### config.mk
export PLATFORM = asap7
export DESIGN_NAME = branch_unit
export DESIGN_NICKNAME = d
export VERILOG_FILES = /design/src/rtl/branch_pkg.sv /design/src/rtl/branch_cond_eval.sv /design/src/rtl/branch_unit.sv
export SDC_FILE = /design/constraint.sdc
export NUM_CORES = 1
export LEC_CHECK = 0
export BUFFER_PORTS_ARGS = -buffer_cell BUFx2_ASAP7_75t_R
export CAP_MARGIN = 40
export CORE_ASPECT_RATIO = 1.1
export CORE_UTILIZATION = 54
export CORNER = WC
export DETAILED_ROUTE_END_ITERATION = 16
export HOLD_SLACK_MARGIN = 6.0
export PLACE_DENSITY = 0.83
export SLEW_MARGIN = 20
export SYNTH_ARGS = -nofsm -noshare
export SYNTH_HDL_FRONTEND = slang
export SYNTH_HIERARCHICAL = 1
export SYNTH_MINIMUM_KEEP_SIZE = 0
export SYNTH_SLANG_ARGS = --single-unit
### constraint.sdc
# times in ps, capacitances in fF
create_clock -name clk -period 1060 [get_ports clk]
set_clock_uncertainty 10 [all_clocks]
set_input_delay 106 -clock clk [delete_from_list [all_inputs] [get_ports clk]]
set_output_delay 106 -clock clk [all_outputs]
set_load 0.5 [all_outputs]
### src/rtl/branch_pkg.sv
// Shared types for the branch unit: operation codes, condition codes and the
// architectural flags word.
package branch_pkg;

  typedef enum logic [1:0] {
    OP_NOP = 2'd0,
    OP_CMP = 2'd1,
    OP_SUB = 2'd2,
    OP_JF  = 2'd3
  } op_e;

  typedef enum logic [3:0] {
    C_EQ     = 4'd0,
    C_NE     = 4'd1,
    C_GT     = 4'd2,
    C_LT     = 4'd3,
    C_RDZ    = 4'd4,
    C_RDNEG  = 4'd5,
    C_RDONES = 4'd6,
    C_NEVER7 = 4'd7,
    C_GTU    = 4'd8,
    C_LTU    = 4'd9,
    C_GE     = 4'd10,
    C_LE     = 4'd11,
    C_GEU    = 4'd12,
    C_LEU    = 4'd13,
    C_ALWAYS = 4'd14,
    C_NEVER  = 4'd15
  } cond_e;

  // Packed so that bit 3 is Z and bit 0 is V on the external flags port.
  typedef struct packed {
    logic z;
    logic n;
    logic c;
    logic v;
  } flags_t;

endpackage

### src/rtl/branch_cond_eval.sv
// Combinational condition evaluator shared by CMP (fresh flags) and JF
// (stored flags). Codes 4-6 look at rd_data directly rather than the flags.
module branch_cond_eval
  import branch_pkg::*;
#(
  parameter int WIDTH = 16
) (
  input  flags_t           flags,
  input  cond_e            cond,
  input  logic [WIDTH-1:0] rd_data,
  output logic             jump
);

  always_comb begin
    jump = 1'b0;
    case (cond)
      C_EQ:     jump = flags.z;
      C_NE:     jump = !flags.z;
      C_GT:     jump = !flags.z && (flags.n == flags.v);
      C_LT:     jump = (flags.n != flags.v);
      C_RDZ:    jump = (rd_data == '0);
      C_RDNEG:  jump = rd_data[WIDTH-1];
      C_RDONES: jump = (rd_data == '1);
      C_NEVER7: jump = 1'b0;
      C_GTU:    jump = flags.c && !flags.z;
      C_LTU:    jump = !flags.c;
      C_GE:     jump = (flags.n == flags.v);
      C_LE:     jump = flags.z || (flags.n != flags.v);
      C_GEU:    jump = flags.c;
      C_LEU:    jump = !flags.c || flags.z;
      C_ALWAYS: jump = 1'b1;
      C_NEVER:  jump = 1'b0;
      default:  jump = 1'b0;
    endcase
  end

endmodule

### src/rtl/branch_unit.sv
// Branch decision unit: compare/subtract flag generation, flag register,
// single-entry output register with valid/ready handshake, taken counter.
module branch_unit
  import branch_pkg::*;
#(
  parameter int WIDTH = 16,
  parameter int CNT_W = 16
) (
  input  logic             clk,
  input  logic             reset,
  input  logic             in_valid,
  output logic             in_ready,
  input  logic [1:0]       op,
  input  logic [3:0]       cond,
  input  logic             use_imm,
  input  logic [WIDTH-1:0] rd_data,
  input  logic [WIDTH-1:0] rs_data,
  input  logic [WIDTH-1:0] imm,
  input  logic [WIDTH-1:0] alu_out,
  output logic             out_valid,
  input  logic             out_ready,
  output logic             jump,
  output logic [3:0]       flags,
  output logic             flags_valid,
  output logic [CNT_W-1:0] taken_cnt
);

  op_e              op_sel;
  cond_e            cond_sel;
  logic [WIDTH-1:0] b_op;
  logic [WIDTH:0]   diff_ext;
  logic [WIDTH-1:0] diff;
  flags_t           cmp_flags;
  flags_t           sub_flags;
  flags_t           flags_q;
  flags_t           eval_flags;
  logic             eval_jump;
  logic             jump_next;
  logic             accept;
  logic             handshake;

  assign op_sel   = op_e'(op);
  assign cond_sel = cond_e'(cond);

  // rd - B as rd + ~B + 1; bit WIDTH is the carry (1 = no borrow).
  assign b_op     = use_imm ? imm : rs_data;
  assign diff_ext = {1'b0, rd_data} + {1'b0, ~b_op} + {{WIDTH{1'b0}}, 1'b1};
  assign diff     = diff_ext[WIDTH-1:0];

  assign cmp_flags.z = (diff == '0);
  assign cmp_flags.n = diff[WIDTH-1];
  assign cmp_flags.c = diff_ext[WIDTH];
  assign cmp_flags.v = (rd_data[WIDTH-1] != b_op[WIDTH-1]) &&
                       (diff[WIDTH-1] != rd_data[WIDTH-1]);

  assign sub_flags.z = (alu_out == '0);
  assign sub_flags.n = alu_out[WIDTH-1];
  assign sub_flags.c = 1'b0;
  assign sub_flags.v = 1'b0;

  // CMP decides on its own fresh flags; JF on whatever the register holds.
  assign eval_flags = (op_sel == OP_CMP) ? cmp_flags : flags_q;

  branch_cond_eval #(
    .WIDTH (WIDTH)
  ) u_cond_eval (
    .flags   (eval_flags),
    .cond    (cond_sel),
    .rd_data (rd_data),
    .jump    (eval_jump)
  );

  always_comb begin
    jump_next = 1'b0;
    case (op_sel)
      OP_CMP:  jump_next = eval_jump;
      OP_SUB:  jump_next = sub_flags.z;
      OP_JF:   jump_next = flags_valid && eval_jump;
      default: jump_next = 1'b0;
    endcase
  end

  assign in_ready  = !out_valid || out_ready;
  assign accept    = in_valid && in_ready;
  assign handshake = out_valid && out_ready;

  always_ff @(posedge clk) begin
    if (reset) begin
      out_valid   <= 1'b0;
      jump        <= 1'b0;
      flags_q     <= '0;
      flags_valid <= 1'b0;
    end else begin
      if (accept) begin
        out_valid <= 1'b1;
        jump      <= jump_next;
        if (op_sel == OP_CMP) begin
          flags_q     <= cmp_flags;
          flags_valid <= 1'b1;
        end else if (op_sel == OP_SUB) begin
          flags_q     <= sub_flags;
          flags_valid <= 1'b1;
        end
      end else if (handshake) begin
        out_valid <= 1'b0;
      end
    end
  end

  // Counts the result being delivered, not the one being loaded this edge.
  always_ff @(posedge clk) begin
    if (reset) begin
      taken_cnt <= '0;
    end else if (handshake && jump && (taken_cnt != '1)) begin
      taken_cnt <= taken_cnt + {{(CNT_W-1){1'b0}}, 1'b1};
    end
  end

  assign flags = flags_q;

endmodule

======== Yosys cells after proc, flatten, opt, wreduce, memory -nomap -nowiden ========
Index checks and enable logic that the tools add are counted.
storage, ports and cells
  flip-flop bits (word level) ............. 23
  latch bits .............................. 0
  RAM bits ................................ 0
  bits in read-only memories .............. 0
  input bits .............................. 75
  memories kept ........................... 0
cells by class
  add/subtract/negate cells ............... 3
  multiply operators ...................... 0
  div/mod/pow operators ................... 0
  order comparisons ....................... 0
  equal/unequal tests ..................... 24
  shifts and indexed selects .............. 0
  muxes and demuxes ....................... 10
  bitwise operators ....................... 1
  reduce and logical (&&, ||, !) cells .... 22
operator list
  kind                                           number
  zero test 16 bit                               3
  == test 4 bit, second input constant           8
  adder 16 x 16 -> 17 bit                        1
  adder 17 x 1 -> 17 bit, second input constant  1
  adder 16 x 1 -> 16 bit, second input constant  1
  == test 16 bit, second input constant          1
  == test 4 x 3 -> 1 bit, second input constant  4
  two-way mux 16 bit                             1
  != test 16 bit, second input constant          1
  NOT 16 bit                                     1
  case mux 1 bit (15 select lines)               1
  two-way mux 4 bit                              3
  == test 4 x 2 -> 1 bit, second input constant  2
  logical AND 1 bit                              8
  == test 2 bit, second input constant           2
  == test 4 x 1 -> 1 bit, second input constant  1
  zero test 4 bit                                1
  two-way mux 1 bit                              4
  nonzero test 2 bit                             2
  zero test 1 bit                                3
  logical OR 1 bit                               3
  != test 1 bit                                  3
  case mux 1 bit (3 select lines)                1
  == test 2 x 1 -> 1 bit, second input constant  1
  3 further kinds                                3

======== Longest topological paths before layout ========
Gate-level depths: netlist of run 1.
  depth after elaboration ................. 12
  gate-level depth with buffers ........... 21

======== Hierarchy ========
The synthesis of run 1 kept the hierarchy.
modules (own cells, without submodules)
  module            instances  cells an instance  area each (sq um)  seq. area each (sq um)
  branch_unit       1          339                38.170             6.707
  branch_cond_eval  1          42                 3.849              0.000

======== Worst setup path before layout of run 1 ========
OpenSTA, ideal clock, no wires.
  kind .................................... input -> register
  start ................................... input port use_imm
  end ..................................... register jump
  setup time .............................. 8.6 ps
  arrival time ............................ 958.3 ps
  required time ........................... 1,041.4 ps
  slack ................................... 83.1 ps
  stages on the path ...................... 21
  buffers on the path ..................... 2
  path through ............................ BUFx6f BUFx12f AND2x2 AOI21x1 OA22x2 AND4x1 OR2x2 XNOR2x2 OR4x1 OR5x1 OR5x1 OAI21x1 OR3x1 INVx1 OA211x2 OR4x1 OR3x2 OA211x2 NOR2x1 AO221x1 INVx1
RTL lines
  element                 line               source
  start: declaration      branch_unit.sv:15  input logic use_imm,
  end signal: assignment  branch_unit.sv:96  jump <= jump_next;
  end: declaration        branch_unit.sv:22  output logic jump,

==> qor.yml, run 1 <==
layout:
  post_route_cells_drive_above_1_share_pct: 50.2
  final_nets: 548
  syn2layout_area_growth_pct: 19.7
  utilization_pct: 67.5
  antennaDiodeCount: 0
pwr:
  power_density_mw_per_mm2: 1360
  switchingPower_w: 0.0000226
  power_frac_seq_pct: 30.4
  power_frac_clock_pct: 16.7
  swShare_pct: 33.0
  p_comb_share_pct: 52.9
  intPower_w: 0.0000454
  ir_drop_uv: 399
  power_leakage_nw: 595
floorplanning:
  num_rows: 33
  die_area_um2: 117
  fp.dieH_um: 11.3
  core_area_um2: 74.6
  ios: 99
  start_util_pct: 56.3
  fp.dieW_um: 10.4
sta:
  period_needed_ps: 970
  max_freq_ghz: 1.03
  rsz0062_at_grt: "no"
  tightest_slew_ps: 193
  final_hold_viol_count: 0
  fin_setup_tns_ps: 0
  slew_headroom_pct: 39.6
  worst_hold_slack_ps: 42.0
  finalCritPeriodShare_pct: 91.5
  finalMaxSlewViolations: 0
  setup_viol: 0
setup_path:
  cp_num_buf_inv: 4
  rr_worst_depth: 10
  critPathKind: "input pin to flip-flop"
  rr_endpoint: "taken_cnt[5]"
  worst-path-stages: 20
  endpoint_kind: "flip-flop"
  cp.required_ps: 1125
  r2r_start: "taken_cnt[3]"
  start_kind: "input pin"
  crit_slowest_cell: "OR5x1"
  worstPathMaxFanout: 17
  path_cells: "BUFx2 > INVx3 > AOI21x1 > OA22x2 > AND4x1 > OR2x2 > XNOR2x2 > OR4x1 > OR5x1 > OR5x1 > OAI21x1 > OR3x1 > INVx1 > OA211x2 > OR4x1 > OR3x2 > OA211x2 > NOR2x1 > AO221x1 > INVx1"
  crit_arrival_ps: 1035
  critical_path.max_stage_delay_ps: 90
  path_delay_family: "simple AND/OR/NAND/NOR gates"
  rrSetupSlack_ps: 449
placed_design:
  dp_hpwl_um: 857
  portBuffers: 98
  place.gp.congestion: 0.550
logic_synthesis:
  ys_warn_count: 33
  synth.distinct_cells: 39
  syn_avg_cell_area_um2: 0.110
  synth_area_um2: 42.0
  synth_seq_cells: 23
  yosys_most_used_dff: "DFFHQNx1"
  syn_nets: 456
  ys_seq_area_share_pct: 16.0
  async_flop_share_pct: 0
  postSynthCellCount: 381
cts:
  clockBufferDepth: 2
  root_buffer: "BUFx2"
  cts_hold_buf: 0
  cts.sinks: 23
  post_cts.repair.setup_buffers: 0
  numCtsBuffers: 3
  cts_tree: "done"
  clk_latency_ps: 73
  cts.clk_slew.worst_paths_ps: 62
  htreeDepth: 1
  cts_resized: 0
drt:
  drc: 0
  wl_um: 966
  ant_nets: 0
  drt_iter0_markers: 45
  vias_per_cell: 6.85
  vias: 3683
  drt_pass1_iterations: 3
  post_drt_wl_per_cell_um: 1.80
global_route:
  grt_max_degree: 21
  grt_pass1_wl_um: 1550
  track_usage_pct: 9.99
  grt_overflow: 0
  grt_pass1_vias: 3507
worst_hold_path:
  min_from: "reset"
  min_path_type: "input pin to flip-flop"
  hold_depth: 2
  hold_end: "out_valid"
run_status:
  outcome: "complete, no violations"
run:
  cap_violations: 0
[state kept, by name, summed over array words and instances (netlist names)]
register     count
out_valid        1
flags_valid      1
taken_cnt       16
jump             1
flags            4
[cell usage after synthesis, drive strengths merged (2+ instances only)]
master,instances,area (µm²)
AOI21,11,1.28
AO32,5,0.583
INV,54,2.39
OR5,7,0.816
OA21,12,1.22
AND2,32,2.80
MAJ,14,1.84
BUF,14,1.49
AND5,2,0.233
XNOR2,21,3.38
XOR2,10,1.60
AND3,23,2.01
OR4,19,1.94
DFFHQN,23,6.71
OR3,17,1.50
AOI221,2,0.408
NAND2,18,1.63
OR2,19,1.66
AND4,7,0.714
OA211,17,1.98
AO21,21,1.84
AO221,2,0.292
OAI21,6,0.700
AO22,2,0.262
NOR2,17,1.55
[power groups by stage]
stage / Sequential (W) / Clock [W] / Combinational (W)
2_1_floorplan: 0.0000217 / 0 / 0.0000287
3_3_place_gp: 0.0000217 / 0 / 0.0000357
3_5_place_dp: 0.0000217 / 0 / 0.0000360
4_1_cts: 0.0000209 / 0.0000116 / 0.0000361
5_1_grt: 0.0000209 / 0.0000122 / 0.0000378
6_report: 0.0000209 / 0.0000115 / 0.0000363
[worst register-to-register path, delay by kind of cell, from the launching register on]
kind	cells	stage delay [ps]
simple gates	7	355
flops	1	113
xor+xnor	1	60
compound gates	1	42
buf+inv	1	17
[per-stage QoR]
stage                     power [W]  area, µm²  setup WS (ps)  instances
after floorplan           0.0000503       42.0           83.1        381
after global placement    0.0000574       49.9           28.5        534
after detailed placement  0.0000578       49.9           9.45        534
after CTS                 0.0000685       50.3           93.1        538
after global routing      0.0000708       50.3           72.6        538
final                     0.0000686       50.3           90.0        538
[placed cells by master (no fill, tap or decap), drive strengths merged, types with 10 or more instances in the layout]
cell,synthesis,layout
OR4,19,19
AND3,23,23
OR3,17,17
INV,54,54
OA21,12,12
BUF,14,105
MAJ,14,14
XOR2,10,10
DFFHQN,23,23
XNOR2,21,21
AO21,21,21
AOI21,11,11
NOR2,17,17
OR2,19,19
NAND2,18,18
OA211,17,17
AND2,32,32
[cell type report]
cell class	instances	area [µm²]
fill	433	24.3
inverter	54	2.39
sequential	23	6.71
clock buffer	4	0.423
multi-input combinational	290	31.4
timing repair buffer	101	7.44
tap	66	1.92
[layer usage]
layer  wire, µm  global-route usage [%]  part of all wire [%]  up-vias
M1            -                       -                     -     1514
M7            0                       0                     0        -
M5           35                    2.80                   3.6        0
M2          338                    20.5                    35     1895
M6            0                       0                     0        0
M4          115                    3.22                    12       32
M3          476                    21.7                    49      242
[worst max-delay path by stage]
stage | slack, ps | startpoint | endpoint
after CTS | 93 | use_imm | jump
after global routing | 73 | use_imm | jump
after global placement | 28 | use_imm | jump
after floorplan | 83 | use_imm | jump
final | 90 | use_imm | jump
after detailed placement | 9 | use_imm | jump
[logic make-up after synthesis]
family / after synthesis / share of synthesized area (%)
compound gates: 83 / 22.8
simple gates: 162 / 35.7
flops: 23 / 16.0
xor+xnor: 31 / 11.9
fa+ha+maj: 14 / 4.37
buf+inv: 68 / 9.23
No activity file was read; power rests on OpenSTA's default activity.
==> run 2, diff against run 1 <==
--- a/config.mk
+++ b/config.mk
@@ -8,10 +8,12 @@
 export BUFFER_PORTS_ARGS = -buffer_cell BUFx2_ASAP7_75t_R
 export CAP_MARGIN = 40
+export CELL_PAD_IN_SITES_DETAIL_PLACEMENT = 1
+export CELL_PAD_IN_SITES_GLOBAL_PLACEMENT = 1
 export CORE_ASPECT_RATIO = 1.1
-export CORE_UTILIZATION = 54
+export CORE_UTILIZATION = 40
 export CORNER = WC
 export DETAILED_ROUTE_END_ITERATION = 16
 export HOLD_SLACK_MARGIN = 6.0
-export PLACE_DENSITY = 0.83
+export PLACE_DENSITY_LB_ADDON = 0.1
 export SLEW_MARGIN = 20
 export SYNTH_ARGS = -nofsm -noshare
==> constraint.sdc (replaced) <==
# times in ps, capacitances in fF
create_clock -name clk -period 1060 [get_ports clk]
set_clock_uncertainty 10 [all_clocks]
set_input_delay 212 -clock clk [delete_from_list [all_inputs] [get_ports clk]]
set_output_delay 212 -clock clk [all_outputs]
set_load 0.5 [all_outputs]
==> run 2 against run 1 <==
  * Total power grew 8.3%
  * Hold slack gained 46 ps
  * Combinational power rose by 15%
  * Flip-flop and latch count did not move
  * Register-to-register slack improved by 6 ps
  * Global-route usage fell by 1.3 points
  * Critical path depth rose by 1
  * Wire length up 8.6%
  * Sequential share of layout area down 1.1 points
  * Setup slack got worse by 60 ps
  * Final cell count increased by 12%
  * First-iteration DRC count grew 98%
  * Largest cell class unchanged
==> qor.yml, run 2 (synthesis results as in run 1) <==
run_status:
  outcome: "complete, no violations"  # unchanged
sta:
  final_hold_viol_count: 0  # unchanged
  finalCritPeriodShare_pct: 97.2  # was 91.5%
  tightest_slew_ps: 201  # was 193 ps
  finalMaxSlewViolations: 0  # unchanged
  slew_headroom_pct: 37.1  # was 39.6%
  setup_ws_ps: 30.0  # was 90.0 ps
  period_needed_ps: 1030  # was 970 ps
  max_freq_ghz: 0.971  # was 1.03 GHz
  setup_viol: 0  # unchanged
  rsz0062_at_grt: "no"  # unchanged
cts:
  numCtsBuffers: 3  # unchanged
  cts_tree: "done"  # unchanged
  htreeDepth: 1  # unchanged
  cts_hold_buf: 0  # unchanged
  clk_latency_ps: 75  # was 73 ps
  cts.sinks: 23  # unchanged
  root_buffer: "BUFx2"  # unchanged
  cts.clk_slew.worst_paths_ps: 63  # was 62 ps
  clockBufferDepth: 2  # unchanged
  post_cts.repair.setup_buffers: 0  # unchanged
layout:
  final_nets: 602  # was 548
  antennaDiodeCount: 0  # unchanged
  syn2layout_area_growth_pct: 30.7  # was 19.7%
  post_route_cells_drive_above_1_share_pct: 55.3  # was 50.2%
  top_register: "taken_cnt"  # unchanged
  fin_area_um2: 54.9  # was 50.3 µm²
  layout_common_cells: "BUFx2, INVx1, AND2x2"  # unchanged
  final_common_cell: "BUFx2"  # unchanged
  largest_reg_flops: 16  # unchanged
  utilization_pct: 53.6  # was 67.5%
placed_design:
  pre_cts_slack_ps: -75.4  # was 9.45 ps
  place.gp.congestion: 0.557  # was 0.550
  dp_hpwl_um: 948  # was 857 µm
  placed_area_um2: 54.4  # was 49.9 µm²
  portBuffers: 98  # unchanged
global_route:
  grt_pass1_vias: 4095  # was 3507
  grt_max_degree: 21  # unchanged
  grt_pass1_wl_um: 1760  # was 1550 µm
  grt_overflow: 0  # unchanged
  track_usage_pct: 8.67  # was 9.99%
pwr:
  ir_drop_uv: 663  # was 399 µV
  power_frac_clock_pct: 15.7  # was 16.7%
  power_frac_seq_pct: 28.1  # was 30.4%
  switchingPower_w: 0.0000241  # was 0.0000226 W
  power_density_mw_per_mm2: 1350  # was 1360 mW/mm²
  p_comb_share_pct: 56.3  # was 52.9%
  swShare_pct: 32.4  # was 33.0%
  intPower_w: 0.0000495  # was 0.0000454 W
  power_leakage_nw: 662  # was 595 nW
drt:
  vias: 3848  # was 3683
  wl_m3_um: 544  # was 476 µm
  wl_um: 1050  # was 966 µm
  post_drt_wl_per_cell_um: 1.74  # was 1.80 µm
  drc: 0  # unchanged
  dr_wl_m4_um: 82  # was 115 µm
  ant_nets: 0  # unchanged
  drt_iter0_markers: 89  # was 45
  wl_m2_um: 377  # was 338 µm
  vias_per_cell: 6.37  # was 6.85
  drt_pass1_iterations: 2  # was 3
setup_path:
  worstPathMaxFanout: 12  # was 17
  cp.required_ps: 1125  # about the same
  critical_path.max_stage_delay_ps: 80  # was 90 ps
  crit_slowest_cell: "OR5x1"  # unchanged
  start_kind: "input pin"  # unchanged
  endpoint_kind: "flip-flop"  # unchanged
  path_cells: "BUFx3 > BUFx4f > NAND2x2 > OA21x2 > XNOR2x2 > NOR2x2 > OA221x2 > OR3x1 > AO32x1 > OR5x1 > OR5x1 > OAI21x1 > OR3x1 > INVx1 > OA211x2 > OR4x1 > OR3x2 > OA211x2 > NOR2x1 > AO221x1 > INVx1"  # was BUFx2 > INVx3 > AOI21x1 > OA22x2 > AND4x1 > OR2x2 > XNOR2x2 > OR4x1 > OR5x1 > OR5x1 > OAI21x1 > OR3x1 > INVx1 > OA211x2 > OR4x1 > OR3x2 > OA211x2 > NOR2x1 > AO221x1 > INVx1
  critPathKind: "input pin to flip-flop"  # unchanged
  crit_arrival_ps: 1095  # was 1035 ps
floorplanning:
  core_area_um2: 102  # was 74.6 µm²
  fp.dieW_um: 11.8  # was 10.4 µm
  fp.dieH_um: 12.7  # was 11.3 µm
  start_util_pct: 41.1  # was 56.3%
  die_area_um2: 150  # was 117 µm²
  num_rows: 39  # was 33
  ios: 99  # unchanged
run:
  cap_violations: 0  # unchanged
worst_hold_path:
  min_path_type: "flip-flop to flip-flop"  # was input pin to flip-flop
[run 2: layout make-up]
| class | count | area [µm²] |
|---|---|---|
| Timing Repair Buffer | 155 | 11.6 |
| Inverter | 54 | 2.42 |
| Clock buffer | 4 | 0.423 |
| Fill cell | 841 | 47.4 |
| Multi-Input combinational cell | 290 | 31.5 |
| Tap cell | 78 | 2.27 |
| Sequential cell | 23 | 6.71 |
[run 2: stage by stage]
stage | total power, W | std cells | hold slack [ps] | setup TNS, ps
finish | 0.0000743 | 604 | 88.1 | 0
global route | 0.0000775 | 604 | 91.6 | 0
CTS | 0.0000749 | 604 | 89.0 | 0
detailed placement | 0.0000636 | 600 | 89.7 | -75.4
global placement | 0.0000630 | 600 | 87.9 | -59.2
floorplan | 0.0000505 | 381 | 81.8 | -1.67
[run 2: power by group through the flow]
stage / registers (W) / clock network [W] / logic, W
2_1_floorplan: 0.0000217 / 0 / 0.0000289
3_3_place_gp: 0.0000217 / 0 / 0.0000413
3_5_place_dp: 0.0000217 / 0 / 0.0000419
4_1_cts: 0.0000209 / 0.0000121 / 0.0000420
5_1_grt: 0.0000209 / 0.0000126 / 0.0000440
6_report: 0.0000209 / 0.0000116 / 0.0000418
[run 2: layer usage]
layer | global-route usage [%] | part of all wire [%] | vias up
M2 | 17.1 | 36 | 2014
M5 | 2.79 | 4.3 | 0
M4 | 2.42 | 7.8 | 47
M3 | 19.5 | 52 | 165
M7 | 0 | 0 | -
M1 | - | - | 1622
M6 | 0 | 0 | 0
[run 2: worst max-delay path, delay by kind of cell]
family                    cells  cell delay, ps
and+or+nand+nor               9             394
buffers and inverters         4             107
AOI/OAI and AO/OA             7             327
xor gates and xnor gates      1              51
[run 2: timing repair]
action | CTS | global route
resized for setup | 0 | 2
endpoints found under the hold margin | 0 | 0
setup endpoints to repair | 0 | 1
[run 2: path summary, 6_finish.rpt]
check / slack [ps] / depth (start not counted) / start / end
worst max-delay path: 30 / 21 / use_imm / jump
worst min-delay path: 88 / 1 / taken_cnt[6] / taken_cnt[6]
worst max register to register: 455 / 10 / taken_cnt[3] / taken_cnt[5]
worst min register to register: 88 / 1 / taken_cnt[6] / taken_cnt[6]
==> run 3, diff against run 2 <==
--- a/config.mk
+++ b/config.mk
@@ -11,4 +11,5 @@
 export CELL_PAD_IN_SITES_GLOBAL_PLACEMENT = 1
 export CORE_ASPECT_RATIO = 1.1
+export CORE_MARGIN = 1.2
 export CORE_UTILIZATION = 40
 export CORNER = WC
--- a/constraint.sdc
+++ b/constraint.sdc
@@ -4,3 +4,3 @@
 set_input_delay 212 -clock clk [delete_from_list [all_inputs] [get_ports clk]]
 set_output_delay 212 -clock clk [all_outputs]
-set_load 0.5 [all_outputs]
+set_load 1 [all_outputs]
==> run 3 against run 2 <==
  * Combinational power hardly changed
  * Sequential share of layout area grew 0.078 points
  * Flip-flop and latch count did not move
  * First-iteration DRC count decreased by 46%
  * Clock-buffer cell count stayed put
  * Maximum frequency down 1.1%
  * Final cell count shrank 0.66%
  * Die area up 6.6%
  * Total power fell by 3.3%
  * Non-clock buffer count decreased by 4
==> qor.yml, run 3 (synthesis results as in run 1) <==
run_status:
  outcome: "complete, no violations"  # unchanged
setup_path:
  endpoint_kind: "flip-flop"  # unchanged
  worstPathMaxFanout: 12  # unchanged
  cp.required_ps: 1127  # was 1125 ps
  critPathKind: "input pin to flip-flop"  # unchanged
  crit_arrival_ps: 1109  # was 1095 ps
  start_kind: "input pin"  # unchanged
cts:
  cts.clk_slew.worst_paths_ps: 61  # was 63 ps
  numCtsBuffers: 3  # unchanged
  htreeDepth: 1  # unchanged
  cts_tree: "done"  # unchanged
  cts.sinks: 23  # unchanged
  clockBufferDepth: 2  # unchanged
  clk_latency_ps: 74  # was 75 ps
  root_buffer: "BUFx2"  # unchanged
drt:
  ant_nets: 0  # unchanged
  wl_um: 1070  # was 1050 µm
  post_drt_wl_per_cell_um: 1.79  # was 1.74 µm
  drt_iter0_markers: 48  # was 89
  drc: 0  # unchanged
  vias: 3794  # was 3848
  drt_pass1_iterations: 2  # unchanged
  vias_per_cell: 6.32  # was 6.37
layout:
  post_route_cells_drive_above_1_share_pct: 55.0  # was 55.3%
  regArea_um2: 6.71  # unchanged
  syn2layout_area_growth_pct: 29.8  # was 30.7%
  layout_common_cells: "BUFx2, INVx1, AND2x2"  # unchanged
  antennaDiodeCount: 0  # unchanged
  final_common_cell: "BUFx2"  # unchanged
  multiInputGateArea_um2: 31.5  # unchanged
  largest_reg_flops: 16  # unchanged
  final_nets: 598  # was 602
  fill_cells: 841  # unchanged
  utilization_pct: 53.3  # was 53.6%
  top_register: "taken_cnt"  # unchanged
pwr:
  switchingPower_w: 0.0000241  # about the same
  power_frac_seq_pct: 29.0  # was 28.1%
  intPower_w: 0.0000471  # was 0.0000495 W
  power_leakage_nw: 655  # was 662 nW
  power_density_mw_per_mm2: 1320  # was 1350 mW/mm²
  swShare_pct: 33.5  # was 32.4%
  total_power_w: 0.0000718  # was 0.0000743 W
  ir_drop_uv: 573  # was 663 µV
  power_frac_clock_pct: 12.9  # was 15.7%
  p_comb_share_pct: 58.1  # was 56.3%
floorplanning:
  fp.dieW_um: 12.2  # was 11.8 µm
  start_util_pct: 41.1  # unchanged
  core_area_um2: 102  # unchanged
  ios: 99  # unchanged
  die_area_um2: 160  # was 150 µm²
  fp.dieH_um: 13.1  # was 12.7 µm
  num_rows: 39  # unchanged
sta:
  tightest_slew_ps: 197  # was 201 ps
  setup_viol: 0  # unchanged
  max_freq_ghz: 0.960  # was 0.971 GHz
  slew_headroom_pct: 38.5  # was 37.1%
  finalMaxSlewViolations: 0  # unchanged
  period_needed_ps: 1041  # was 1030 ps
  final_hold_viol_count: 0  # unchanged
  finalCritPeriodShare_pct: 98.3  # was 97.2%
  rsz0062_at_grt: "no"  # unchanged
global_route:
  grt_pass1_wl_um: 1760  # about the same
  grt_max_degree: 21  # unchanged
  grt_overflow: 0  # unchanged
  track_usage_pct: 8.16  # was 8.67%
  grt_pass1_vias: 3994  # was 4095
placed_design:
  dp_hpwl_um: 970  # was 948 µm
  portBuffers: 98  # unchanged
  place.gp.congestion: 0.541  # was 0.557
worst_hold_path:
  min_path_type: "flip-flop to flip-flop"  # unchanged
run:
  cap_violations: 0  # unchanged
-- run 3: changes by cell type in the layout (fill, tap and decap cells not counted), sizes merged --
cell / before / now
BUF: 159 / 155
-- run 3: area by class of cell --
| type | instances | area share [%] |
|---|---|---|
| multi-input cells | 290 | 57.7 |
| repair buffers | 151 | 20.8 |
| well taps | 78 | 4.17 |
| inverters | 54 | 4.44 |
| clock buffers | 4 | 0.534 |
| flip-flops and latches | 23 | 12.3 |
-- run 3: path summary, 6_finish.rpt --
path                            cells past startpoint            to  slack, ps         start
worst max-delay path                               20          jump         19       use_imm
worst min-delay path                                1  taken_cnt[6]         87  taken_cnt[6]
worst max register to register                     10  taken_cnt[5]        454  taken_cnt[3]
worst min register to register                      1  taken_cnt[6]         87  taken_cnt[6]
-- run 3: power groups by stage --
stage | clock [W] | combinational (W) | sequential, W
after floorplan | 0 | 0.0000290 | 0.0000217
after CTS | 0.00000945 | 0.0000419 | 0.0000208
final | 0.00000928 | 0.0000417 | 0.0000208
after global routing | 0.0000102 | 0.0000438 | 0.0000209
after global placement | 0 | 0.0000413 | 0.0000217
after detailed placement | 0 | 0.0000418 | 0.0000217
-- run 3: timing repair --
| action | CTS | global route |
|---|---|---|
| hold buffers | 0 | 0 |
| setup buffers | 0 | 0 |
| endpoints found under the setup margin | 0 | 1 |
| resized for setup | 0 | 1 |
-- run 3: per-stage QoR --
step / setup TNS, ps / cell area, µm² / setup WS, ps / hold WS [ps] / instances
2_1_floorplan: -1.67 / 42.3 / -1.67 / 81.8 / 381
3_3_place_gp: -57.8 / 54.2 / -57.8 / 88.5 / 596
3_5_place_dp: -73.0 / 54.2 / -73.0 / 88.4 / 596
4_1_cts: 0 / 54.5 / 14.2 / 87.6 / 600
5_1_grt: 0 / 54.6 / 1.28 / 93.2 / 600
6_report: 0 / 54.6 / 18.5 / 87.1 / 600
-- run 3: worst max-delay path, cell delays in order --
cell     delay [ps]
BUFx2            52
BUFx4f           50
OA21x2           45
XOR2x2           54
AND4x1           54
OR2x2            37
XNOR2x2          52
OR4x1            58
OR5x1            63
OR5x1            79
OAI21x1          26
OR3x1            32
INVx1            11
OA211x2          53
OR4x1            51
OR3x2            54
OA211x2          58
NOR2x1           16
AO221x1          36
INVx1            12
-- run 3: layer usage --
| metal | wire length [µm] | track usage, % | vias to the layer above |
|---|---|---|---|
| M1 | - | - | 1615 |
| M2 | 394 | 16.1 | 1968 |
| M3 | 546 | 17.8 | 156 |
| M4 | 74 | 2.23 | 55 |
| M5 | 58 | 3.29 | 0 |
| M6 | 0 | 0 | 0 |
| M7 | 0 | 0 | - |
